$ cat src/rtl/fwd_hazard_scheduler.sv
// fwd_hazard_scheduler: issue-stage scheduler for the operand-forwarding network.
// It tracks destination writes in flight across ForwardDepth stages (stage 0 =
// issued last cycle). For each operand it picks the youngest producer that can
// forward, or the register file when there is none. When the youngest producer's
// result is not yet forwardable, it holds in_ready low and inserts bubbles.
//
// Ports:
//   clk, rst            clock; asynchronous active-high reset
//   pipe_en             downstream advance enable (0 freezes the tracker)
//   flush               synchronous invalidate of every in-flight entry
//   in_valid/in_ready   issue handshake
//   in_rs_a, in_rs_b    source operands
//   in_rd, in_rd_we     destination register and its write enable
//   in_lat              cycles from issue until the result is forwardable
//   fwd_a_sel/fwd_b_sel one-hot forward select (all-zero = register file)
//   stall               in_valid && hazard
//   stall_count         saturating count of stall cycles

// Per-operand pick: youngest matching entry, and whether it can forward yet.
module fwd_operand_pick #(
  parameter int ForwardDepth = 3,
  parameter int RegAddrWidth = 3,
  parameter int LatWidth     = 2
) (
  input  logic [ForwardDepth-1:0]                   vldPipe,
  input  logic [ForwardDepth-1:0][RegAddrWidth-1:0] rdPipe,
  input  logic [ForwardDepth-1:0][LatWidth-1:0]     latPipe,
  input  logic [RegAddrWidth-1:0]                   rs,
  output logic [ForwardDepth-1:0]                   sel,
  output logic                                      hazard
);
  logic found;

  // Scan from youngest to oldest. The first match decides the outcome, so an
  // older producer of the same register is never selected.
  always_comb begin
    sel    = '0;
    hazard = 1'b0;
    found  = 1'b0;
    for (int i = 0; i < ForwardDepth; i++) begin
      if (!found && vldPipe[i] && rdPipe[i] == rs) begin
        found = 1'b1;
        if (i + 1 >= int'(latPipe[i])) sel[i] = 1'b1;
        else                           hazard = 1'b1;
      end
    end
  end
endmodule

module fwd_hazard_scheduler #(
  parameter  int ForwardDepth  = 3,
  parameter  int RegisterCount = 8,
  parameter  int LatWidth      = $clog2(ForwardDepth + 1),
  localparam int RegAddrWidth  = $clog2(RegisterCount)
) (
  input  logic                    clk,
  input  logic                    rst,
  input  logic                    pipe_en,
  input  logic                    flush,
  input  logic                    in_valid,
  output logic                    in_ready,
  input  logic [RegAddrWidth-1:0] in_rs_a,
  input  logic [RegAddrWidth-1:0] in_rs_b,
  input  logic [RegAddrWidth-1:0] in_rd,
  input  logic                    in_rd_we,
  input  logic [LatWidth-1:0]     in_lat,
  output logic [ForwardDepth-1:0] fwd_a_sel,
  output logic [ForwardDepth-1:0] fwd_b_sel,
  output logic                    stall,
  output logic [15:0]             stall_count
);
  localparam int NumOps = 2;

  logic [ForwardDepth-1:0]                   vldPipe;
  logic [ForwardDepth-1:0][RegAddrWidth-1:0] rdPipe;
  logic [ForwardDepth-1:0][LatWidth-1:0]     latPipe;

  logic [NumOps-1:0][RegAddrWidth-1:0] rsOp;
  logic [NumOps-1:0][ForwardDepth-1:0] selOp;
  logic [NumOps-1:0]                   hazOp;
  logic                                hazard;
  logic [LatWidth-1:0]                 latSat;

  assign rsOp = {in_rs_b, in_rs_a};

  for (genvar g = 0; g < NumOps; g++) begin : gOp
    fwd_operand_pick #(
      .ForwardDepth(ForwardDepth),
      .RegAddrWidth(RegAddrWidth),
      .LatWidth    (LatWidth)
    ) uPick (
      .vldPipe(vldPipe),
      .rdPipe (rdPipe),
      .latPipe(latPipe),
      .rs     (rsOp[g]),
      .sel    (selOp[g]),
      .hazard (hazOp[g])
    );
  end

  assign fwd_a_sel = selOp[0];
  assign fwd_b_sel = selOp[1];
  assign hazard    = |hazOp;
  assign stall     = in_valid && hazard;
  assign in_ready  = pipe_en && !hazard && !flush;

  // A latency of 0 behaves as 1. Anything beyond the depth can only forward
  // from the last stage.
  always_comb begin
    latSat = in_lat;
    if (in_lat == '0)                      latSat = LatWidth'(1);
    else if (int'(in_lat) > ForwardDepth)  latSat = LatWidth'(ForwardDepth);
  end

  // Only the valid bits need clearing on a flush; stale rd/lat fields are
  // ignored while their valid bit is low.
  always_ff @(posedge clk or posedge rst) begin
    if (rst) begin
      vldPipe <= '0;
      rdPipe  <= '0;
      latPipe <= '0;
    end else if (flush) begin
      vldPipe <= '0;
    end else if (pipe_en) begin
      for (int i = ForwardDepth - 1; i >= 1; i--) begin
        vldPipe[i] <= vldPipe[i-1];
        rdPipe[i]  <= rdPipe[i-1];
        latPipe[i] <= latPipe[i-1];
      end
      vldPipe[0] <= in_valid && in_ready && in_rd_we;
      rdPipe[0]  <= in_rd;
      latPipe[0] <= latSat;
    end
  end

  always_ff @(posedge clk or posedge rst) begin
    if (rst)
      stall_count <= '0;
    else if (pipe_en && stall && !flush && stall_count != 16'hFFFF)
      stall_count <= stall_count + 16'd1;
  end
endmodule
$ cat config.mk
export PLATFORM = ihp-sg13g2
export DESIGN_NAME = fwd_hazard_scheduler
export DESIGN_NICKNAME = d
export VERILOG_FILES = /design/src/rtl/fwd_hazard_scheduler.sv
export SDC_FILE = /design/constraint.sdc
export NUM_CORES = 1
export LEC_CHECK = 0
export ABC_AREA = 1
export BUFFER_PORTS_ARGS = -buffer_cell sg13g2_buf_2
export CAP_MARGIN = 0
export CORE_MARGIN = 20
export CORE_UTILIZATION = 45
export DETAILED_ROUTE_END_ITERATION = 12
export PLACE_DENSITY = 0.65
export REMOVE_ABC_BUFFERS = 1
export SLEW_MARGIN = 20
export SYNTH_ARGS = -nofsm -noshare
export SYNTH_HDL_FRONTEND = slang
export SYNTH_SLANG_ARGS = --single-unit
$ cat constraint.sdc
create_clock -name clk -period 2.15 [get_ports clk]
set_input_delay 0.43 -clock clk [delete_from_list [all_inputs] [get_ports clk]]
set_output_delay 0.43 -clock clk [all_outputs]
set_load 0.01 [all_outputs]
==> results of run 1 <==
==> cell families after synthesis <==
logic type / after synthesis
simple gates: 124
flops: 32
buf+inv: 32
compound gates: 25
xor+xnor: 18
mux: 1
==> layout make-up <==
cell class                 instances  area share, %
multi-input combinational        168           40.2
sequential                        32           40.5
timing repair buffer              55           12.2
clock buffer                       9           3.38
inverter                          26           3.66
==> worst max-delay path by stage <==
stage,endpoint,startpoint,slack (ns),cells past startpoint
2_1_floorplan,stall_count[10],stall_count[0],0.20,10
3_3_place_gp,stall_count[2],stall_count[0],0.31,11
3_5_place_dp,stall_count[4],stall_count[0],0.26,11
4_1_cts,stall_count[4],stall_count[0],0.25,11
5_1_grt,stall_count[4],stall_count[0],0.07,11
6_report,stall_count[4],stall_count[0],0.27,11
==> worst max-delay path, delay by kind of cell, from the launching register on <==
kind,cells,cell delay [ns]
AND/OR/NAND/NOR,9,1.21
buffers and inverters,2,0.31
flip-flops,1,0.25
==> sequential cells by signal, summed over array words and instances (netlist names) <==
name / count
rdPipe: 9
stall_count: 16
latPipe: 4
vldPipe: 3
==> synthesized netlist by cell type <==
master,n
nand2_1,46
dfrbpq_1,32
inv_1,26
nor2_1,23
nand3_1,20
o21ai_1,15
nand2_2,12
a21oi_1,10
xnor2_1,9
xor2_1,9
nor2b_1,6
nand2b_1,5
buf_1,4
nor3_1,4
nor3_2,3
and2_1,2
nand4_1,2
and3_1,1
buf_2,1
buf_8,1
mux2_1,1
==> routing by layer <==
layer	track usage, %	vias up
Metal5	0	-
Metal4	0	0
Metal3	8.20	30
Metal2	15.2	682
Metal1	-	880
==> stage by stage <==
stage,hold slack (ns),util (%)
after global routing,0.313,54.5
after global placement,0.284,52.6
after CTS,0.303,54.5
final,0.297,54.5
after floorplan,0.269,-
after detailed placement,0.286,52.6
==> power by group <==
part / internal, mW / switching, mW
Sequential: 0.846 / 0.0238
Combinational: 0.0547 / 0.0583
Clock: 0.153 / 0.133
Total: 1.05 / 0.215
==> flow_summary.json, run 1 <==
{
  "wl_metal3_um": 2500,
  "layout_commonest_cell": "nand2_1",
  "synth_xor_area_share_pct": 7.85,
  "critPathMaxFanout": 8,
  "crit_type": "register to register",
  "worstPathCellList": "nand2_2, nor3_2, nand4_1, nor3_2, nand3_1, nor3_2, nand3_1, buf_1, buf_1, nand3_1, nand2_1",
  "tightestPinTransition_ns": 0.310,
  "drv_fanout": 0,
  "arrival_ns": 1.98,
  "start_util_pct": 46.8,
  "slowest_stage": "dfrbpq_1",
  "min-delay-start": "latPipe[0]",
  "ys_ff_latch": 32,
  "die_w_um": 126,
  "clock_sinks": 32,
  "die_area_mm2": 0.0159,
  "ys.warnings.count": 1,
  "fillers": 431,
  "drt-metal2-wl_um": 3410,
  "period_share_pct": 87.6,
  "placed_area_mm2": 0.00374,
  "rows": 22,
  "synthMuxAreaShare_pct": 0.545,
  "numCtsBuffers": 9,
  "hpwl_um": 4950,
  "leakage_nw": 215,
  "end_kind": "register",
  "yosys.area_share.simple_pct": 31.6,
  "status": "finished, final reports clean",
  "synthDominantCellAreaShare_pct": 47.1,
  "synth.area.top_cells": "dfrbpq_1 (47%), nand2_1 (10%), nand3_1 (5.5%)",
  "avgSynthCellArea_um2": 14.3,
  "finalNonFillerCells": 290,
  "final_cell_mix": "nand2_1 (46), buf_2 (41), dfrbpq_1 (32)",
  "clockBufferDepth": 2,
  "timing.rr.end": "stall_count[4]",
  "layout_min_cycle_time_ns": 1.88,
  "tap_cells": 0,
  "grt_overflow": 0,
  "synth_comb_area_leader": "simple AND/OR/NAND/NOR gates",
  "seq_area_mm2": 0.00157,
  "drc": 0,
  "wirelength_um": 6070,
  "grt_max_degree": 9,
  "placedCellCount": 281,
  "cts_tree": "built",
  "max_slew_margin_pct": 87.6,
  "drtPass1Iterations": 4,
  "grt_pass1_vias": 1646,
  "setup_viol": 0,
  "grt_setup_unrepaired": "false",
  "synth_compound_area_share_pct": 6.82,
  "ys_types": 21,
  "antenna_found_initial": 0,
  "place_ws_ns": 0.258,
  "clock_latency_ns": 0.22,
  "cts_setup_buffers": 0,
  "dr.max_layer_used": "Metal4",
  "cp.required_ns": 2.25,
  "wl_metal4_um": 152,
  "area_delta_synth_final_pct": 16.3,
  "cts_resized": 0,
  "cts_hold_buf": 0,
  "fin_skew_ns": 0.00277,
  "gp_congestion": 0.486,
  "via_per_inst": 5.49,
  "clk_pin_slew_ns": 0.04,
  "max_freq_mhz": 531,
  "die_h_um": 126,
  "root_buffer": "buf_4",
  "antenna_cells": 0,
  "multiInputGateArea_mm2": 0.00156,
  "netlist_instances": 232,
  "yosys.area.top_type": "dfrbpq_1",
  "synth_area_mm2": 0.00333,
  "num_vias": 1592,
  "slew_viol_final": 0,
  "wl_per_cell_um": 20.9,
  "drt-initial-drc-count": 93,
  "p_per_area_mw_per_mm2": 328,
  "core_area_mm2": 0.00711,
  "cts.htree.levels": 3,
  "drv_cap": 0,
  "hold_depth": 2,
  "grt_pass1_wl_um": 9890,
  "holdPathEnd": "latPipe[0]",
  "portBuffers": 40,
  "seq_area_frac_synth_pct": 47.1,
  "timing.rr.start": "stall_count[0]",
  "drtAntennaViolNets": 0,
  "rr_worst_depth": 11,
  "hp-class": "register to register",
  "boundaryPins": 41,
  "setup_slack_ns": 0.267,
  "ir_drop_uv": 4530,
  "final_layout_size_suffix_gt1_share_pct": 22.4,
  "timing.reg2reg.setup_slack_ns": 0.27,
  "design_area_mm2": 0.00387,
  "tns_ns": 0,
  "hold_viol_final": 0,
  "startpoint_type": "register",
  "cpPeakStageDelay_ns": 0.25,
  "grt_use_total_pct": 5.62,
  "p_total_mw": 1.27,
  "nets": 309
}
Note: power is estimated with default switching activity, not from simulation.
==> run 2, diff against run 1 <==
--- a/config.mk
+++ b/config.mk
@@ -6,11 +6,12 @@
 export NUM_CORES = 1
 export LEC_CHECK = 0
 export ABC_AREA = 1
-export BUFFER_PORTS_ARGS = -buffer_cell sg13g2_buf_2
+export BUFFER_PORTS_ARGS = -buffer_cell sg13g2_buf_4
 export CAP_MARGIN = 0
 export CORE_MARGIN = 20
 export CORE_UTILIZATION = 45
 export DETAILED_ROUTE_END_ITERATION = 12
+export GPL_TIMING_DRIVEN = 0
 export PLACE_DENSITY = 0.65
 export REMOVE_ABC_BUFFERS = 1
 export SLEW_MARGIN = 20
==> run 2 against run 1 <==
  * Worst setup slack lost 0.0041 ns
  * Sequential cell count is the same
  * Count of clock-buffer cells in the layout is the same
==> flow_summary.json, run 2 (synthesized netlist as in run 1, its figures left out) <==
{
  "status": "finished, final reports clean",
  "place_ws_ns": 0.0690,
  "final_cell_mix": "buf_4 (49), nand2_1 (46), dfrbpq_1 (32)",
  "grt_max_degree": 9,
  "clockBufferDepth": 2,
  "wirelength_um": 5940,
  "drtAntennaViolNets": 0,
  "rows": 22,
  "hold_viol_final": 0,
  "num_vias": 1525,
  "crit_type": "register to register",
  "slowest_stage": "dfrbpq_1",
  "worstPathCellList": "nand2_2, nor3_2, nand4_1, buf_2, nor3_2, nand3_1, nor3_2, nand3_1, buf_1, nand2_2, buf_1, nand2_1, nand2_1",
  "clock_sinks": 32,
  "die_w_um": 126,
  "layout_min_cycle_time_ns": 1.89,
  "antenna_found_initial": 0,
  "arrival_ns": 1.99,
  "critPathMostFrequentCell": "nor3_2",
  "fin_skew_ns": 0.00204,
  "drc": 0,
  "drtPass1Iterations": 4,
  "start_util_pct": 46.8,
  "drv_cap": 0,
  "setup_slack_ns": 0.263,
  "hpwl_um": 4730,
  "wl_per_cell_um": 20.3,
  "drt-metal2-wl_um": 3380,
  "max_slew_margin_pct": 90.2,
  "cpPeakStageDelay_ns": 0.25,
  "nets": 312,
  "die_area_mm2": 0.0159,
  "drt-initial-drc-count": 50,
  "grt_pass1_wl_um": 9730,
  "cts.htree.levels": 3,
  "numCtsBuffers": 9,
  "cts_tree": "built",
  "regMostFlops": "stall_count",
  "portBuffers": 40,
  "final_layout_size_suffix_gt1_share_pct": 22.5,
  "grt_pass1_vias": 1605,
  "cp.required_ns": 2.25,
  "layout_commonest_cell": "buf_4",
  "largestRegisters": "stall_count x16, rdPipe x9, latPipe x4",
  "via_per_inst": 5.20,
  "p_total_mw": 1.28,
  "max_freq_mhz": 530,
  "end_kind": "register",
  "path_buf_inv": 3,
  "clock_latency_ns": 0.22,
  "largest_reg_flops": 16,
  "gp_congestion": 0.489,
  "wl_metal4_um": 64,
  "tap_cells": 0,
  "fillers": 427,
  "drv_fanout": 0,
  "slew_viol_final": 0,
  "startpoint_type": "register",
  "ir_drop_uv": 3140,
  "root_buffer": "buf_4",
  "period_share_pct": 87.8,
  "tightestPinTransition_ns": 0.245,
  "clk_pin_slew_ns": 0.04,
  "hp-class": "register to register",
  "critPathMaxFanout": 6,
  "antenna_cells": 0,
  "setup_viol": 0,
  "core_area_mm2": 0.00711,
  "grt_overflow": 0,
  "p_per_area_mw_per_mm2": 311,
  "die_h_um": 126,
  "boundaryPins": 41,
  "critPathTopFamily": "simple AND/OR/NAND/NOR gates",
  "grt_setup_unrepaired": "false",
  "grt_use_total_pct": 5.57,
  "area_delta_synth_final_pct": 23.6,
  "wl_metal3_um": 2490,
  "leakage_nw": 205,
  "dr.max_layer_used": "Metal4"
}
[run 2: changes by cell type in the layout (fill, tap and decap cells not counted)]
cell and change:
buf_1 +2, buf_4 +40, buf_2 -39
[run 2: cell type report]
cell class	instances	area (um2)	area share [%]
clock buffers	9	131	3.18
flip-flops and latches	32	1570	38.1
inverters	26	142	3.44
repair buffers	58	715	17.4
multi-input cells	168	1560	37.9
[run 2: worst paths after layout]
| path | start | endpoint | slack, ns | cells after the start |
|---|---|---|---|---|
| max | stall_count[0] | stall_count[9] | 0.26 | 13 |
| min | latPipe[0] | latPipe[2] | 0.29 | 2 |
| max reg2reg | stall_count[0] | stall_count[9] | 0.26 | 13 |
| min reg2reg | latPipe[0] | latPipe[2] | 0.29 | 2 |
| max in group asynchronous | rst | stall_count[12] | 1.30 | 4 |
| min in group asynchronous | rst | vldPipe[2] | 0.54 | 3 |
[run 2: timing repair]
action,4_1_cts,5_1_grt
setup endpoints to repair,0,14
gates resized for setup,0,1
hold buffers,0,0
hold endpoints to repair,0,0
setup buffers,0,2
[run 2: metal layers]
layer   vias to the layer above  GRT usage (%)
Metal1                      881              -
Metal2                      636           14.9
Metal3                        8           8.22
Metal4                        0              0
Metal5                        -              0
[run 2: power by group]
part	switching (mW)	internal, mW
combinational	0.0569	0.0635
sequential	0.0230	0.846
clock	0.136	0.153
total	0.216	1.06
[run 2: worst reg2reg max path: cells and delay by family, from the launching register on]
kind	cells	stage delay [ns]
buffers and inverters	3	0.43
AND/OR/NAND/NOR	10	1.10
flip-flops	1	0.25
[run 2: through the flow]
step	area, um2	util, %	TNS [ns]	instances	hold WS, ns
2_1_floorplan	3270	-	0	226	0.269
3_3_place_gp	3850	54.1	-3.62	266	0.282
3_5_place_dp	3960	55.8	0	282	0.287
4_1_cts	4090	57.6	0	291	0.297
5_1_grt	4110	57.9	0	293	0.305
6_report	4110	57.9	0	293	0.293
==> run 3, diff against run 2 <==
--- a/config.mk
+++ b/config.mk
@@ -9,10 +9,10 @@
 export BUFFER_PORTS_ARGS = -buffer_cell sg13g2_buf_4
 export CAP_MARGIN = 0
 export CORE_MARGIN = 20
-export CORE_UTILIZATION = 45
+export CORE_UTILIZATION = 55
 export DETAILED_ROUTE_END_ITERATION = 12
 export GPL_TIMING_DRIVEN = 0
-export PLACE_DENSITY = 0.65
+export PLACE_DENSITY = 0.78
 export REMOVE_ABC_BUFFERS = 1
 export SLEW_MARGIN = 20
 export SYNTH_ARGS = -nofsm -noshare
==> constraint.sdc (replaced) <==
create_clock -name clk -period 2 [get_ports clk]
set_input_delay 0.4 -clock clk [delete_from_list [all_inputs] [get_ports clk]]
set_output_delay 0.4 -clock clk [all_outputs]
set_load 0.01 [all_outputs]
==> run 3 against run 2 <==
  * Clock power is 6% higher
  * Sequential share of layout area is 0.24 points lower
  * Routed wire length is 2.1% higher
  * Register-to-register slack worse by 0.11 ns
  * Critical endpoint is now stall_count[4]
  * Clock skew is 0.0030 ns higher
  * Sequential power is 7.7% higher
  * Critical path type unchanged
  * Non-clock buffer count is 3 higher
  * Worst setup slack worse by 0.11 ns
  * Design area is 0.75% higher
==> flow_summary.json, run 3 (synthesized netlist as in run 1, its figures left out) <==
{
  "core_area_mm2": 0.00555,
  "wl_per_cell_um": 20.5,
  "design_area_mm2": 0.00414,
  "area_delta_synth_final_pct": 24.5,
  "critPathTopFamily": "simple AND/OR/NAND/NOR gates",
  "final_cell_mix": "buf_4 (50), nand2_1 (46), dfrbpq_1 (31)",
  "drv_cap": 0,
  "start_util_pct": 60.0,
  "largest_reg_flops": 16,
  "end_kind": "register",
  "final_layout_size_suffix_gt1_share_pct": 23.0,
  "slew_viol_final": 0,
  "place_ws_ns": -0.142,
  "status": "finished, final reports clean",
  "regMostFlops": "stall_count",
  "placed_area_mm2": 0.00396,
  "hpwl_um": 4750,
  "worstPathCellList": "nand2_2, nor3_2, nand4_1, nor3_2, nand3_1, nor3_2, nand3_1, buf_2, nand2_2, buf_4, nand2_2, nand2_1",
  "hold_viol_final": 0,
  "largestRegisters": "stall_count x16, rdPipe x9, latPipe x4",
  "grt_max_degree": 9,
  "layout_min_cycle_time_ns": 1.85,
  "layout_commonest_cell": "buf_4",
  "antenna_cells": 0,
  "grt_pass1_vias": 1546,
  "fin_skew_ns": 0.00503,
  "clk_pin_slew_ns": 0.04,
  "cpPeakStageDelay_ns": 0.23,
  "tap_cells": 0,
  "grt_use_total_pct": 6.27,
  "cts_hold_buf": 0,
  "portBuffers": 40,
  "antenna_found_initial": 0,
  "drtPass1Iterations": 4,
  "arrival_ns": 1.95,
  "ir_drop_uv": 4390,
  "die_area_mm2": 0.0139,
  "num_vias": 1600,
  "setup_slack_ns": 0.153,
  "max_freq_mhz": 541,
  "hp-class": "register to register",
  "setup_viol": 0,
  "drtAntennaViolNets": 0,
  "max_slew_margin_pct": 90.6,
  "slowest_stage": "dfrbpq_1",
  "rows": 19,
  "clock_sinks": 32,
  "clock_latency_ns": 0.22,
  "p_total_mw": 1.37,
  "clockBufferDepth": 2,
  "tightestPinTransition_ns": 0.236,
  "crit_type": "register to register",
  "startpoint_type": "register",
  "leakage_nw": 111,
  "nets": 315,
  "p_per_area_mw_per_mm2": 331,
  "die_h_um": 118,
  "gp_congestion": 0.496,
  "cp.required_ns": 2.10,
  "drt-initial-drc-count": 68,
  "via_per_inst": 5.41,
  "fin_hold_ws_ns": 0.292,
  "grt_pass1_wl_um": 9570,
  "wirelength_um": 6060,
  "cts.htree.levels": 3,
  "die_w_um": 118,
  "path_buf_inv": 2,
  "boundaryPins": 41,
  "cts_tree": "built",
  "tns_ns": 0,
  "critPathMaxFanout": 8,
  "period_share_pct": 92.4,
  "numCtsBuffers": 9,
  "drc": 0,
  "drv_fanout": 0,
  "root_buffer": "buf_4",
  "grt_overflow": 0
}
-- run 3: worst paths after layout --
path                                     start              to  slack, ns  depth (start not counted)
min in group asynchronous                  rst       rdPipe[8]       0.50                          3
worst max register to register  stall_count[1]  stall_count[4]       0.15                         12
max in group asynchronous                  rst      latPipe[2]       0.92                          5
worst max-delay path            stall_count[1]  stall_count[4]       0.15                         12
worst min-delay path                latPipe[0]      latPipe[2]       0.29                          2
worst min register to register      latPipe[0]      latPipe[2]       0.29                          2
-- run 3: where the power goes --
part	total, mW	switching [mW]	internal [mW]
sequential	0.936	0.0257	0.910
combinational	0.131	0.0625	0.0680
clock	0.305	0.141	0.164
-- run 3: layout make-up --
| type | instances | area, um2 |
|---|---|---|
| Multi-Input combinational cell | 168 | 1560 |
| Fill cell | 271 | 1410 |
| Inverter | 26 | 142 |
| Sequential cell | 32 | 1570 |
| Clock buffer | 9 | 131 |
| Timing Repair Buffer | 61 | 744 |
-- run 3: worst min-delay path, cell delays in order, from the launching register on --
cell,delay (ns)
dfrbpq_1,0.17
inv_1,0.04
a21oi_1,0.05
-- run 3: metrics by stage --
step	std cells	utilization [%]
5_1_grt	296	74.6
2_1_floorplan	226	-
3_5_place_dp	281	71.3
3_3_place_gp	266	69.3
6_report	296	74.6
4_1_cts	291	73.8
-- run 3: layer usage --
| layer | wire (um) | global-route usage [%] | part of all wire [%] |
|---|---|---|---|
| Metal5 | 0 | 0 | 0 |
| Metal2 | 3360 | 15.7 | 56 |
| Metal3 | 2670 | 10.1 | 44 |
| Metal4 | 23 | 0 | 0.38 |
-- run 3: timing repair --
action | CTS | global route
pin swaps | 1 | 4
setup buffers | 1 | 5
resized for setup | 1 | 4
setup endpoints to repair | 14 | 14
hold endpoints to repair | 0 | 0
